===== config.mk =====
export PLATFORM = asap7
export DESIGN_NAME = bit_serial_alu_flat
export DESIGN_NICKNAME = d
export VERILOG_FILES = /design/src/rtl/alu_pkg.sv /design/src/rtl/bit_serial_alu_if.sv /design/src/rtl/one_bit_alu.sv /design/src/rtl/bit_serial_alu.sv /design/src/flat_wrapper.sv
export SDC_FILE = /design/constraint.sdc
export NUM_CORES = 1
export LEC_CHECK = 0
export ABC_AREA = 1
export ABC_CLOCK_PERIOD_IN_PS = 830
export BUFFER_PORTS_ARGS = -buffer_cell BUFx2_ASAP7_75t_R
export CAP_MARGIN = 20
export CELL_PAD_IN_SITES_DETAIL_PLACEMENT = 1
export CELL_PAD_IN_SITES_GLOBAL_PLACEMENT = 1
export CORE_MARGIN = 1
export CORE_UTILIZATION = 47
export CORNER = WC
export DETAILED_ROUTE_END_ITERATION = 16
export GPL_ROUTABILITY_DRIVEN = 0
export PLACE_DENSITY = 0.93
export SLEW_MARGIN = 20
export SYNTH_ARGS = -nofsm -noshare
export SYNTH_HDL_FRONTEND = slang
export SYNTH_HIERARCHICAL = 1
export SYNTH_MINIMUM_KEEP_SIZE = 0
export SYNTH_SLANG_ARGS = --single-unit

===== constraint.sdc =====
# times in ps, capacitances in fF
create_clock -name clk -period 830 [get_ports clk]
set_input_delay 41.5 -clock clk [delete_from_list [all_inputs] [get_ports clk]]
set_output_delay 41.5 -clock clk [all_outputs]
set_load 5 [all_outputs]

===== src/rtl/alu_pkg.sv =====
// rtl/alu_pkg.sv - opcodes, sequencer state type and opcode check shared by the bit-serial ALU
package alu_pkg;

    localparam logic [3:0] OP_AND = 4'b0000;
    localparam logic [3:0] OP_OR  = 4'b0001;
    localparam logic [3:0] OP_ADD = 4'b0010;
    localparam logic [3:0] OP_SUB = 4'b0110;
    localparam logic [3:0] OP_SLT = 4'b0111;
    localparam logic [3:0] OP_NOR = 4'b1100;

    typedef enum logic [1:0] {
        IDLE  = 2'd0,
        SHIFT = 2'd1,
        FIN   = 2'd2
    } state_t;

    function automatic logic is_legal_op(input logic [3:0] op);
        case (op)
            OP_AND, OP_OR, OP_ADD, OP_SUB, OP_SLT, OP_NOR: return 1'b1;
            default:                                       return 1'b0;
        endcase
    endfunction

endpackage


===== src/rtl/bit_serial_alu_if.sv =====
// rtl/bit_serial_alu_if.sv - request/response bundle between the EX stage and the bit-serial ALU
interface bit_serial_alu_if #(
    parameter int WIDTH = 32
);
    logic             in_valid;
    logic             in_ready;
    logic [3:0]       op;
    logic [WIDTH-1:0] src_a;
    logic [WIDTH-1:0] src_b;
    logic             done;
    logic [WIDTH-1:0] result;
    logic             carry_out;
    logic             overflow;
    logic             zero;
    logic             illegal_op;

    modport master (
        output in_valid, op, src_a, src_b,
        input  in_ready, done, result, carry_out, overflow, zero, illegal_op
    );

    modport slave (
        input  in_valid, op, src_a, src_b,
        output in_ready, done, result, carry_out, overflow, zero, illegal_op
    );

endinterface


===== src/rtl/one_bit_alu.sv =====
// rtl/one_bit_alu.sv - single ALU slice; with sub set the adder becomes a b - a - borrow_in subtractor
module one_bit_alu
    import alu_pkg::*;
(
    input  logic       a,
    input  logic       b,
    input  logic       cin,
    input  logic       less,
    input  logic       sub,
    input  logic [3:0] op,
    output logic       r,
    output logic       cout,
    output logic       set
);

    logic sum;

    always_comb begin
        sum  = a ^ b ^ cin;
        // In subtract mode cin/cout carry a borrow rather than a carry
        cout = sub ? ((a & ~b) | (~(a ^ b) & cin))
                   : ((a & b) | (cin & (a ^ b)));
        set  = sum;
        case (op)
            OP_AND:         r = a & b;
            OP_OR:          r = a | b;
            OP_ADD, OP_SUB: r = sum;
            OP_SLT:         r = less;
            OP_NOR:         r = ~(a | b);
            default:        r = 1'b0;
        endcase
    end

endmodule


===== src/rtl/bit_serial_alu.sv =====
// rtl/bit_serial_alu.sv - LSB-first WIDTH-cycle ALU sequencer around one one_bit_alu slice
// Optional build macro SLT_OVF_FIX_EN: SLT uses sign XOR overflow instead of the raw sign.
module bit_serial_alu
    import alu_pkg::*;
#(
    parameter int WIDTH = 32
) (
    input  logic             clk,
    input  logic             rst_n,
    bit_serial_alu_if.slave  bus
);

    localparam int CW = (WIDTH > 2) ? $clog2(WIDTH) : 1;

    state_t           state_q, state_d;
    logic [CW-1:0]    cnt_q, cnt_d;
    logic [3:0]       op_q, op_d;
    logic [WIDTH-1:0] a_sh_q, a_sh_d;
    logic [WIDTH-1:0] b_sh_q, b_sh_d;
    logic [WIDTH-2:0] res_sh_q, res_sh_d;
    logic             carry_q, carry_d;
    logic [WIDTH-1:0] result_q, result_d;
    logic             cout_q, cout_d;
    logic             ovf_q, ovf_d;
    logic             zero_q, zero_d;
    logic             illegal_q, illegal_d;

    logic             is_arith, is_sub, last_bit;
    logic             s_a, s_b, s_r, s_cout, s_set;
    logic             ovf_w, less_bit;
    logic [WIDTH-1:0] res_full;

    assign is_arith = (op_q == OP_ADD) || (op_q == OP_SUB) || (op_q == OP_SLT);
    assign is_sub   = (op_q == OP_SUB) || (op_q == OP_SLT);
    assign last_bit = (cnt_q == CW'(WIDTH - 1));

    // The slice subtracts a from b, so operands are swapped to get A - B
    assign s_a = is_sub ? b_sh_q[0] : a_sh_q[0];
    assign s_b = is_sub ? a_sh_q[0] : b_sh_q[0];

    one_bit_alu u_slice (
        .a    (s_a),
        .b    (s_b),
        .cin  (carry_q),
        .less (1'b0),
        .sub  (is_sub),
        .op   (op_q),
        .r    (s_r),
        .cout (s_cout),
        .set  (s_set)
    );

    assign ovf_w    = carry_q ^ s_cout;
    assign res_full = {s_r, res_sh_q};
`ifdef SLT_OVF_FIX_EN
    assign less_bit = s_set ^ ovf_w;
`else
    assign less_bit = s_set;
`endif

    always_ff @(posedge clk or negedge rst_n) begin
        if (!rst_n) state_q <= IDLE;
        else        state_q <= state_d;
    end

    always_comb begin
        state_d = state_q;
        case (state_q)
            IDLE:    if (bus.in_valid) state_d = is_legal_op(bus.op) ? SHIFT : FIN;
            SHIFT:   if (last_bit) state_d = FIN;
            FIN:     state_d = IDLE;
            default: state_d = IDLE;
        endcase
    end

    always_comb begin
        bus.in_ready = (state_q == IDLE);
        bus.done     = (state_q == FIN);
    end

    always_comb begin
        cnt_d     = cnt_q;
        op_d      = op_q;
        a_sh_d    = a_sh_q;
        b_sh_d    = b_sh_q;
        res_sh_d  = res_sh_q;
        carry_d   = carry_q;
        result_d  = result_q;
        cout_d    = cout_q;
        ovf_d     = ovf_q;
        zero_d    = zero_q;
        illegal_d = illegal_q;
        case (state_q)
            IDLE: begin
                if (bus.in_valid) begin
                    op_d      = bus.op;
                    a_sh_d    = bus.src_a;
                    b_sh_d    = bus.src_b;
                    carry_d   = 1'b0;
                    cnt_d     = '0;
                    illegal_d = !is_legal_op(bus.op);
                    if (!is_legal_op(bus.op)) begin
                        result_d = '0;
                        cout_d   = 1'b0;
                        ovf_d    = 1'b0;
                        zero_d   = 1'b1;
                    end
                end
            end
            SHIFT: begin
                a_sh_d   = a_sh_q >> 1;
                b_sh_d   = b_sh_q >> 1;
                res_sh_d = res_full[WIDTH-1:1];
                carry_d  = is_arith ? s_cout : 1'b0;
                cnt_d    = cnt_q + CW'(1);
                // Final flags are taken straight from the MSB slice so they land with FIN
                if (last_bit) begin
                    result_d = (op_q == OP_SLT) ? {{(WIDTH-1){1'b0}}, less_bit} : res_full;
                    cout_d   = is_arith ? s_cout : 1'b0;
                    ovf_d    = is_arith ? ovf_w  : 1'b0;
                    zero_d   = (result_d == '0);
                end
            end
            default: ;
        endcase
    end

    always_ff @(posedge clk or negedge rst_n) begin
        if (!rst_n) begin
            cnt_q     <= '0;
            op_q      <= OP_AND;
            a_sh_q    <= '0;
            b_sh_q    <= '0;
            res_sh_q  <= '0;
            carry_q   <= 1'b0;
            result_q  <= '0;
            cout_q    <= 1'b0;
            ovf_q     <= 1'b0;
            zero_q    <= 1'b0;
            illegal_q <= 1'b0;
        end else begin
            cnt_q     <= cnt_d;
            op_q      <= op_d;
            a_sh_q    <= a_sh_d;
            b_sh_q    <= b_sh_d;
            res_sh_q  <= res_sh_d;
            carry_q   <= carry_d;
            result_q  <= result_d;
            cout_q    <= cout_d;
            ovf_q     <= ovf_d;
            zero_q    <= zero_d;
            illegal_q <= illegal_d;
        end
    end

    assign bus.result     = result_q;
    assign bus.carry_out  = cout_q;
    assign bus.overflow   = ovf_q;
    assign bus.zero       = zero_q;
    assign bus.illegal_op = illegal_q;

endmodule


===== src/flat_wrapper.sv =====
// flat-port wrapper written by rule: the top's interface ports become plain ports
module bit_serial_alu_flat import alu_pkg::*;
#(
    parameter int WIDTH = 32
)
  (clk, rst_n, bus_in_valid, bus_op, bus_src_a, bus_src_b, bus_in_ready, bus_done, bus_result, bus_carry_out, bus_overflow, bus_zero, bus_illegal_op);
  bit_serial_alu_if #(.WIDTH(WIDTH)) bus_i ();
  input  logic clk;
  input  logic rst_n;
  input wire logic [$bits(bus_i.in_valid)-1:0] bus_in_valid;
  input wire logic [$bits(bus_i.op)-1:0] bus_op;
  input wire logic [$bits(bus_i.src_a)-1:0] bus_src_a;
  input wire logic [$bits(bus_i.src_b)-1:0] bus_src_b;
  output wire logic [$bits(bus_i.in_ready)-1:0] bus_in_ready;
  output wire logic [$bits(bus_i.done)-1:0] bus_done;
  output wire logic [$bits(bus_i.result)-1:0] bus_result;
  output wire logic [$bits(bus_i.carry_out)-1:0] bus_carry_out;
  output wire logic [$bits(bus_i.overflow)-1:0] bus_overflow;
  output wire logic [$bits(bus_i.zero)-1:0] bus_zero;
  output wire logic [$bits(bus_i.illegal_op)-1:0] bus_illegal_op;
  assign bus_i.in_valid = bus_in_valid;
  assign bus_i.op = bus_op;
  assign bus_i.src_a = bus_src_a;
  assign bus_i.src_b = bus_src_b;
  assign bus_in_ready = bus_i.in_ready;
  assign bus_done = bus_i.done;
  assign bus_result = bus_i.result;
  assign bus_carry_out = bus_i.carry_out;
  assign bus_overflow = bus_i.overflow;
  assign bus_zero = bus_i.zero;
  assign bus_illegal_op = bus_i.illegal_op;
  bit_serial_alu #(.WIDTH(WIDTH)) u_core (.clk(clk), .rst_n(rst_n), .bus(bus_i));
endmodule

==> results by group, run 1 <==
Final layout
  • Post-route insts no fill: 1,229
  • # diodes: 0
  • Register area: 54.2 sq um
  • Fillers: 1,693
  • Area of the multi-input gates: 46.9 sq um
  • Share of cells above drive strength 1: between 20% and 30%
  • P&R area growth vs syn: 26.0%
  • Nets@finish: roughly 1,200

Timing
  • RSZ-0062 raised after global routing: no
  • Worst Clk Skew: about 8.5 ps
  • Final setup vio count: 0
  • F_max: approximately 1.5 GHz
  • Max-slew headroom: about 30%
  • Worst Tran Pin Value: roughly 220 ps
  • Crit share post-route: between 80% and 90%
  • Final Critical Period: approximately 680 ps
  • Max-slew violations: 0
  • Final Hold Vio Count: 0
  • Final TNS setup: 0 ps

Outcome
  • Status: complete, no violations

Routing
  • Routed Antenna Nets: 0
  • Vias per std cell: between 6 and 7
  • Final WL: roughly 2500 um
  • Drt wl/cell: around 2.0 um
  • TritonRoute pass-1 iters: 4
  • Post-route DRC: 0
  • Via count: ~8,000
  • Starting DRT DRC Count: 181

Die
  • Chip Width: between 15 and 20 um
  • IO Pins: around 110
  • Die Ht: between 15 and 20 um
  • Std cell rows: 56
  • Die area: 297 sq um
  • Core box area: 229 sq um
  • Starting Density: 47.6%

Yosys
  • Synth Area per Inst: ~0.14 sq um
  • Synth Register Bits: about 140
  • Cell Area, Synth: between 100 and 150 sq um
  • Synth unique cells: 35
  • Seq/Total Area, Yosys: a little under 50%
  • Total number of yosys warnings: 34
  • Mapped Cells: 770

Clock network
  • CTS clk-pin slew, worst paths: 25 ps
  • H-tree levels: 4
  • Hold_buf cts: 92
  • Worst skew pair latency: ~120 ps
  • Setup Fix Bufs, Post-CTS: 0
  • CTS tree: done
  • Clock Sinks: 143
  • Deepest clock path buffer count: 2
  • Num CTS Buffers: 17
  • Clock root buffer: BUFx4

Global route
  • Wire length of the first global-routing pass: 3970 um
  • Largest net degree at the start of global routing: a little under 100
  • Vias in the first global route: ~7,800
  • GRT Resource Usage Total: slightly above 10%
  • Global route overflow: 0

Setup path
  • CP endpoint kind: register
  • CP max-delay cell: DFFASRHQNx1
  • Crit Path Class: reg2reg
  • CP arrival: about 770 ps
  • CP Cell Sequence: INVx2 -> NAND2x1 -> NOR2x1 -> NOR2x1 -> AO21x1 -> XNOR2x1 -> NOR2x1 -> OAI21x1 -> NAND2x2 -> INVx1 -> AO21x1 -> NAND2x1 -> NOR3x1 -> NAND3x1 -> AOI21x1
  • Startpoint type of the worst setup path: register
  • Worst-path fanout max: 7
  • Worst endpoint required time: 918 ps
  • R2R setup slack: about 150 ps
  • Worst path most repeated cell: NOR2x1
  • CP peak stage delay: about 110 ps

Min path
  • Hold Crit Class: in2reg

Placed design
  • Post-DP HPWL: 1470 um
  • Post-Place Cells: ~1,100
  • PortBufs: between 100 and 150

Power and ir drop
  • Worst vdd ir: between 0.002 and 0.0025 V
  • PwrDens: approximately 5500 nW/um^2
  • Leakage power: between 1000 and 1500 nW

Flow run
  • Max-cap violations: 0
## cells in the mapped netlist (all sizes together)
| library cell | count | share of area (%) |
|---|---|---|
| AO21 | 174 | 14 |
| AO32 | 5 | 0.53 |
| OR3 | 33 | 2.6 |
| NAND3 | 2 | 0.29 |
| OAI22 | 5 | 0.67 |
| DFFASRHQN | 143 | 50 |
| NOR2 | 159 | 13 |
| OR2 | 1 | 0.080 |
| TIELO | 1 | 0.040 |
| TIEHI | 1 | 0.040 |
| NOR3 | 1 | 0.15 |
| OA22 | 1 | 0.13 |
| NAND2 | 24 | 2.0 |
| BUF | 52 | 4.1 |
| MAJ | 1 | 0.12 |
| XNOR2 | 2 | 0.31 |
| INV | 77 | 3.2 |
| OA21 | 1 | 0.093 |
| OAI21 | 53 | 5.7 |
| AND2 | 13 | 1.2 |
| XOR2 | 2 | 0.29 |
| AOI21 | 4 | 0.43 |
| AND3 | 8 | 0.64 |
| OA211 | 1 | 0.11 |
| AOI22 | 6 | 0.80 |
## routing by layer
| metal | vias up | wire (um) | share of wire [%] | track usage (%) |
|---|---|---|---|---|
| M7 | - | 0 | 0 | 0 |
| M6 | 0 | 0 | 0 | 0 |
| M5 | 0 | 66 | 2.7 | 2.49 |
| M4 | 75 | 182 | 7.3 | 2.85 |
| M3 | 410 | 1350 | 54 | 22.2 |
| M2 | 4493 | 886 | 36 | 22.2 |
| M1 | 3031 | - | - | - |
## worst max-delay path: cells and delay by family (launching register included)
family	cells	cell delay (ps)
buffers and inverters	2	52
XOR/XNOR	1	53
AND/OR/NAND/NOR	8	293
flip-flops	1	106
AO/OA/AOI/OAI	4	138
## worst paths after layout
check | start | endpoint | cells after the start
worst max-delay path | u_core/op_q[1] | u_core/bus.zero | 15
worst min-delay path | bus_src_b[1] | u_core/b_sh_q[1] | 4
worst max register to register | u_core/op_q[1] | u_core/bus.zero | 15
worst min register to register | u_core/bus.result[7] | u_core/bus.result[7] | 1
max in group asynchronous | rst_n | u_core/op_q[1] | 5
min in group asynchronous | rst_n | u_core/bus.result[17] | 5
## registers in the layout, summed over array words and instances, names as in the netlist
register and cells:
u_core/state_q 2, u_core/res_sh_q 31, u_core/bus.result 32, u_core/b_sh_q 32, u_core/bus.illegal_op 1, u_core/bus.zero 1, u_core/cnt_q 5, u_core/op_q 4
u_core/a_sh_q 32, u_core/carry_q 1, u_core/bus.overflow 1, u_core/bus.carry_out 1
## layout by cell type (no fill, tap or decap), types with 3 or more instances in the layout
cell / instances
NOR2x1: 156
AND2x2: 10
AO32x1: 5
OAI21x1: 53
BUFx8: 4
AOI21x1: 4
OAI22x1: 5
TIEHIx1: 143
INVx2: 3
DFFASRHQNx1: 143
INVx4: 4
AO21x1: 174
BUFx10: 21
AND3x1: 8
BUFx2: 218
AOI22x1: 6
NOR2x2: 3
AND2x4: 3
INVx1: 72
NAND2x1: 23
OR3x1: 33
## metrics by stage
stage               instance area [sq um]  utilization (%)  power (mW)  setup slack [ps]  hold slack, ps
global placement                      123             53.5       0.556               189            73.4
global route                          138             59.9       0.777               124          -0.722
detailed placement                    123             53.5       0.563               162            71.9
CTS                                   136             59.1       0.736               151         0.00483
finish                                138             59.9       0.751               151            6.54
floorplan                             115                -       0.543               211            13.3
## logic make-up (layout without fill, tap and decap cells)
family	after synthesis	in the layout	share of synthesized area, %
AO/OA/AOI/OAI	250	250	22.4
XOR/XNOR	4	4	0.601
adder cells (fa/ha/maj)	1	1	0.120
buffers and inverters	129	334	7.29
flip-flops	143	143	49.7
other	2	144	0.0801
AND/OR/NAND/NOR	241	241	19.9
## final cells by class
| class | count | area share (%) |
|---|---|---|
| tap | 112 | 2.37 |
| timing repair buffer | 225 | 12.6 |
| tie | 144 | 4.58 |
| clock inverter | 7 | 0.816 |
| clock buffer | 25 | 3.57 |
| multi-input combinational | 496 | 34.1 |
| sequential | 143 | 39.4 |
| inverter | 77 | 2.57 |
## power breakdown
group	internal (mW)	switching, mW
Combinational	0.140	0.195
Clock	0.0995	0.0662
Sequential	0.200	0.0486
Total	0.439	0.310
No activity file was read; power rests on OpenSTA's default activity.
==> run 2, diff against run 1 <==
ABC_CLOCK_PERIOD_IN_PS = 550   (was 830)
CORE_UTILIZATION = 43   (was 47)
PLACE_DENSITY = 0.9   (was 0.93)
clock period = 550 ps   (was 830 ps; I/O delays follow)
==> run 2 against run 1 <==
Hold slack better by 0.99 ps. Utilization is 2.7 points lower. Worst setup slack worse by 140 ps. Critical endpoint unchanged. Highest routed layer unchanged.
==> results by group, run 2 (same netlist as run 1, synthesis figures left out) <==
Die
  • Starting Density: 43.9% (-3.7 points)
  • Die Ht: 17.9 um (+4.0%)
  • Chip Width: 17.9 um (+4.0%)
  • IO Pins: 109 (unchanged)
  • Die area: 322 sq um (+8.2%)
  • Std cell rows: 58 (+3.6%)
  • Core box area: 249 sq um (+8.4%)

Clock network
  • Deepest clock path buffer count: 2 (unchanged)
  • Clock root buffer: BUFx4
  • CTS clk-pin slew, worst paths: 26 ps (about the same)
  • H-tree levels: 4 (unchanged)
  • Worst skew pair latency: 124 ps (about the same)
  • CTS tree: done
  • Num CTS Buffers: 17 (unchanged)
  • Clock Sinks: 143 (unchanged)

Setup path
  • Crit Path Class: reg2reg
  • R2R cell count: 14 (-1)
  • R2R setup slack: 12 ps (-139 ps)
  • Reg2Reg Launch Point: u_core/op_q[1]
  • Worst endpoint required time: 669 ps (-249 ps)
  • CP arrival: 657 ps (-110 ps)
  • Worst-path fanout max: 5 (-2)
  • CP endpoint kind: register
  • Terminus of the critical flop-to-flop path: u_core/bus.zero
  • Worst Setup SP: u_core/op_q[1]
  • Startpoint type of the worst setup path: register

Routing
  • Routed Antenna Nets: 0 (unchanged)
  • TritonRoute pass-1 iters: 4 (unchanged)
  • Via count: 8,180 (+2.1%)
  • Vias per std cell: 6.36 (-2.5%)
  • WL M2: 881 um (-0.56%)
  • Drt wl/cell: 2.01 um (-0.70%)
  • DR WL M4: 199 um (+9.3%)
  • Starting DRT DRC Count: 206 (+14%)
  • WL M3: 1430 um (+6.2%)
  • Final WL: 2580 um (+4.0%)
  • Post-route DRC: 0 (unchanged)

Timing
  • Final Worst Setup Slack: 12.0 ps (-139 ps)
  • Final Hold Vio Count: 0 (unchanged)
  • Max-slew headroom: 26.4% (-3.6 points)
  • Crit share post-route: 97.8% (+16 points)
  • F_max: 1.86 GHz (+26%)
  • RSZ-0062 raised after global routing: yes
  • Worst Tran Pin Value: 236 ps (+11.5 ps)
  • Final setup vio count: 0 (unchanged)
  • Hold WS: 7.53 ps (+0.985 ps)
  • Max-slew violations: 0 (unchanged)
  • Final Critical Period: 538 ps (-141 ps)
  • Worst Clk Skew: 8.30 ps (-0.198 ps)

Global route
  • Wire length of the first global-routing pass: 4170 um (+4.9%)
  • Largest net degree at the start of global routing: 84 (-13%)
  • Vias in the first global route: 8,304 (+6.3%)
  • GRT Resource Usage Total: 9.94% (-0.28 points)
  • Global route overflow: 0 (unchanged)

Power and ir drop
  • Leakage power: 1460 nW (+3.4%)
  • Worst vdd ir: 0.00336 V (+66%)
  • PwrDens: 7990 nW/um^2 (+46%)
  • Total power draw: 1.14 mW (+51%)

Placed design
  • Post-DP HPWL: 1480 um (+0.86%)
  • PortBufs: 108 (unchanged)
  • Post-Place Cells: 1,101 (+1.2%)
  • Placement Setup Slack: 16.2 ps (-146 ps)

Final layout
  • # diodes: 0 (unchanged)
  • P&R area growth vs syn: 30.2%
  • Nets@finish: 1,229 (+4.6%)
  • Fillers: 1,786 (+5.5%)
  • Most frequent cells in the layout: 268 x BUFx2, 172 x AO21x1, 155 x NOR2x1, 143 x DFFASRHQNx1, 143 x TIEHIx1
  • Most common cell after layout, fill and taps aside: BUFx2
  • Share of cells above drive strength 1: 29.5% (+3.9 points)
  • Post-route insts no fill: 1,287 (+4.7%)
  • Finished Core Util: 57.2% (-2.7 points)

Outcome
  • Status: complete, no violations

Flow run
  • Max-cap violations: 0 (unchanged)

Min path
  • HP Start: bus_op[3]
  • Hold path depth: 5 (+1)
  • Hold Crit Class: in2reg
  • Hold EP: u_core/state_q[0]
==> run 2: what timing repair did <==
item | CTS | global route
setup buffers | 0 | 4
hold endpoints to repair | 153 | 1
endpoints found under the setup margin | 0 | 1
hold buffers | 148 | 1
==> run 2: routing by layer <==
layer  part of all wire [%]  global-route usage [%]
M7                        0                       0
M6                        0                       0
M5                      2.6                    2.17
M4                      7.7                    2.73
M3                       55                    22.8
M2                       34                    20.4
==> run 2: worst max path at each step <==
stage | to | slack [ps] | cells past startpoint
global route | u_core/bus.zero | -12 | 17
detailed placement | u_core/bus.zero | 16 | 16
finish | u_core/bus.zero | 12 | 14
global placement | u_core/bus.zero | 28 | 16
floorplan | u_core/bus.zero | -2 | 16
CTS | u_core/bus.zero | 11 | 14
==> run 2: final cells by class <==
class                   instances  area (sq um)  area share [%]
tie cells                     144          6.30            4.43
flip-flops and latches        143          54.2            38.1
inverters                      77          3.54            2.49
repair buffers                279          21.1            14.8
clock buffers                  20          3.95            2.78
multi-input cells             496          47.1            33.1
well taps                     116          3.38            2.38
clock inverters                12          2.62            1.85
==> run 2: power breakdown <==
group | switching (mW) | leakage, nW | internal, mW | total, mW
logic | 0.302 | 1060 | 0.218 | 0.520
clock network | 0.112 | 105 | 0.129 | 0.241
registers | 0.0738 | 297 | 0.301 | 0.375
total | 0.487 | 1460 | 0.648 | 1.14
==> run 2: critical path, cell delays in order, from the launching register on <==
cell,delay [ps]
DFFASRHQNx1,100
INVx2,34
NAND2x2,22
NOR2x2,28
NOR2x1,21
AO21x2,54
XNOR2x1,43
NOR2x1,26
OR2x2,35
AND3x1,41
NOR2x1,24
NAND2x1,30
NOR2x1,28
NAND3x1,29
AOI21x1,17
==> run 2: per-stage QoR <==
stage               area, sq um  setup TNS [ps]
floorplan                   116           -2.02
finish                      142               0
global placement            124               0
global route                142           -11.8
CTS                         141               0
detailed placement          124               0
==> run 3, diff against run 2 <==
CORE_ASPECT_RATIO = 1.25   (was default)
==> run 3 against run 2 <==
First-iteration DRC count decreased by 2.9%. Highest routed layer unchanged. Largest power group unchanged. Sequential cell count unchanged. Global-route usage decreased by 0.098 points. Sequential share of layout area increased by 0.51 points.
==> results by group, run 3 (same netlist as run 1, synthesis figures left out) <==
Routing
  • WL M3: 1390 um (-3.1%)
  • WL M2: 864 um (-1.9%)
  • Post-route DRC: 0 (unchanged)
  • Routed Antenna Nets: 0 (unchanged)
  • Via count: 8,212 (+0.39%)
  • Final WL: 2520 um (-2.3%)
  • Vias per std cell: 6.33 (-0.46%)
  • DR WL M4: 205 um (+3.0%)
  • Starting DRT DRC Count: 200 (-2.9%)
  • TritonRoute pass-1 iters: 4 (unchanged)
  • Drt wl/cell: 1.94 um (-3.1%)

Setup path
  • CP endpoint kind: register
  • CP Cell Sequence: INVx2 -> NAND2x2 -> NOR2x2 -> NOR2x1 -> AO21x2 -> AND2x2 -> NAND3x1 -> NAND2x1 -> NOR2x1 -> NAND2x2 -> INVx2 -> AO21x1 -> NAND2x1 -> NOR3x1 -> NAND3x1 -> AOI21x1
  • Terminus of the critical flop-to-flop path: u_core/bus.zero
  • CP peak stage delay: 100 ps (about the same)
  • R2R cell count: 16 (+2)
  • Startpoint type of the worst setup path: register
  • Worst endpoint required time: 639 ps (-30 ps)
  • CP arrival: 620 ps (-36 ps)
  • Cell family with most CP delay: simple AND/OR/NAND/NOR gates
  • WP buf/inv: 2 (+1)
  • Crit Path Class: reg2reg
  • R2R setup slack: 18 ps (+6 ps)
  • CP max-delay cell: DFFASRHQNx1
  • Reg2Reg Launch Point: u_core/op_q[1]
  • Worst-path fanout max: 5 (unchanged)

Die
  • IO Pins: 109 (unchanged)
  • Chip Width: 16.3 um (-9.4%)
  • Core box area: 249 sq um (+0.25%)
  • Starting Density: 43.8% (-0.11 points)
  • Std cell rows: 65 (+12%)
  • Die Ht: 19.8 um (+10%)
  • Die area: 322 sq um (+0.11%)

Final layout
  • # diodes: 0 (unchanged)
  • Share of cells above drive strength 1: 29.4% (-0.18 points)
  • Most common cell after layout, fill and taps aside: BUFx2
  • Most frequent cells in the layout: 269 x BUFx2, 172 x AO21x1, 155 x NOR2x1, 143 x DFFASRHQNx1, 143 x TIEHIx1
  • Final instance area: 140 sq um (-1.3%)
  • P&R area growth vs syn: 28.5%
  • Nets@finish: 1,226 (-0.24%)

Global route
  • Vias in the first global route: 8,260 (-0.53%)
  • Global route overflow: 0 (unchanged)
  • Wire length of the first global-routing pass: 4090 um (-1.8%)
  • GRT Resource Usage Total: 9.85% (-0.098 points)
  • Largest net degree at the start of global routing: 82 (-2.4%)

Outcome
  • Status: complete, no violations

Flow run
  • Max-cap violations: 0 (unchanged)

Power and ir drop
  • PwrDens: 7880 nW/um^2 (-1.5%)
  • Total power draw: 1.11 mW (-2.8%)
  • Leakage power: 1440 nW (-1.5%)
  • Worst vdd ir: 0.00287 V (-15%)

Timing
  • Hold WS: 1.94 ps (-5.59 ps)
  • Final setup vio count: 0 (unchanged)
  • Final Critical Period: 532 ps (-6.28 ps)
  • Crit share post-route: 96.7% (-1.1 points)
  • Max-slew violations: 0 (unchanged)
  • Max-slew headroom: 34.7% (+8.4 points)
  • RSZ-0062 raised after global routing: yes
  • Worst Clk Skew: 9.09 ps (+0.789 ps)
  • Final Hold Vio Count: 0 (unchanged)
  • Worst Tran Pin Value: 209 ps (-26.8 ps)
  • F_max: 1.88 GHz (+1.2%)

Placed design
  • Post-DP Area: 124 sq um (+0.26%)
  • Post-DP HPWL: 1530 um (+3.3%)
  • PortBufs: 108 (unchanged)

Clock network
  • Clock Sinks: 143 (unchanged)
  • H-tree levels: 4 (unchanged)
  • Num CTS Buffers: 17 (unchanged)
  • CTS tree: done
  • CTS clk-pin slew, worst paths: 27 ps (about the same)
  • Clock root buffer: BUFx4
  • Worst skew pair latency: 126 ps (+3 ps)
  • Deepest clock path buffer count: 2 (unchanged)

Min path
  • Hold Crit Class: in2async
[run 3: cell count changes in the layout (fill, tap and decap cells not counted), sizes merged]
cell     change
CKINVDC      -6
INV          +8
BUF          -5
[run 3: worst max path at each step]
stage              startpoint              end  slack [ps]  depth (start not counted)
2_1_floorplan  u_core/op_q[1]  u_core/bus.zero          -2                         16
3_3_place_gp   u_core/op_q[1]  u_core/bus.zero          28                         16
3_5_place_dp   u_core/op_q[1]  u_core/bus.zero          11                         16
4_1_cts        u_core/op_q[1]  u_core/bus.zero           7                         16
5_1_grt        u_core/op_q[1]  u_core/bus.zero          -5                         17
6_report       u_core/op_q[1]  u_core/bus.zero          18                         16
[run 3: worst register-to-register path, delay by kind of cell (launching register included)]
family / cells / stage delay [ps]
AOI/OAI and AO/OA: 3 / 98
DFF: 1 / 100
and+or+nand+nor: 11 / 253
buffers and inverters: 2 / 45
[run 3: repair_timing]
action                     CTS  global route
hold endpoints to repair   151             0
hold buffers               148             0
setup endpoints to repair    0             2
setup buffers                0             5
[run 3: layer usage]
metal  share of wire, %  track usage [%]  vias up
M7                    0                0        -
M6                    0                0        0
M5                  2.5             2.34        0
M4                  8.1             3.19       54
M3                   55             22.0      433
M2                   34             20.2     4591
M1                    -                -     3134
[run 3: per-stage QoR]
stage	setup TNS [ps]	worst slack [ps]	cells	utilization (%)
floorplan	-2.02	-2.02	912	-
global placement	0	28.4	1113	49.8
detailed placement	0	11.2	1113	49.8
CTS	0	6.88	1293	56.1
global route	-4.51	-4.51	1298	56.3
finish	0	18.3	1298	56.3
[run 3: layout make-up]
type	instances	area, sq um
clock buffers	18	3.44
clock inverters	14	1.37
fillers	1848	109
inverters	77	3.54
multi-input cells	496	47.1
flip-flops and latches	143	54.2
well taps	130	3.79
tie cells	144	6.30
repair buffers	276	20.6
[run 3: report_power, final]
part,internal [mW],switching (mW),leakage [nW],total (mW)
Sequential,0.301,0.0740,297,0.376
Clock,0.114,0.105,93.8,0.218
Combinational,0.214,0.296,1050,0.511
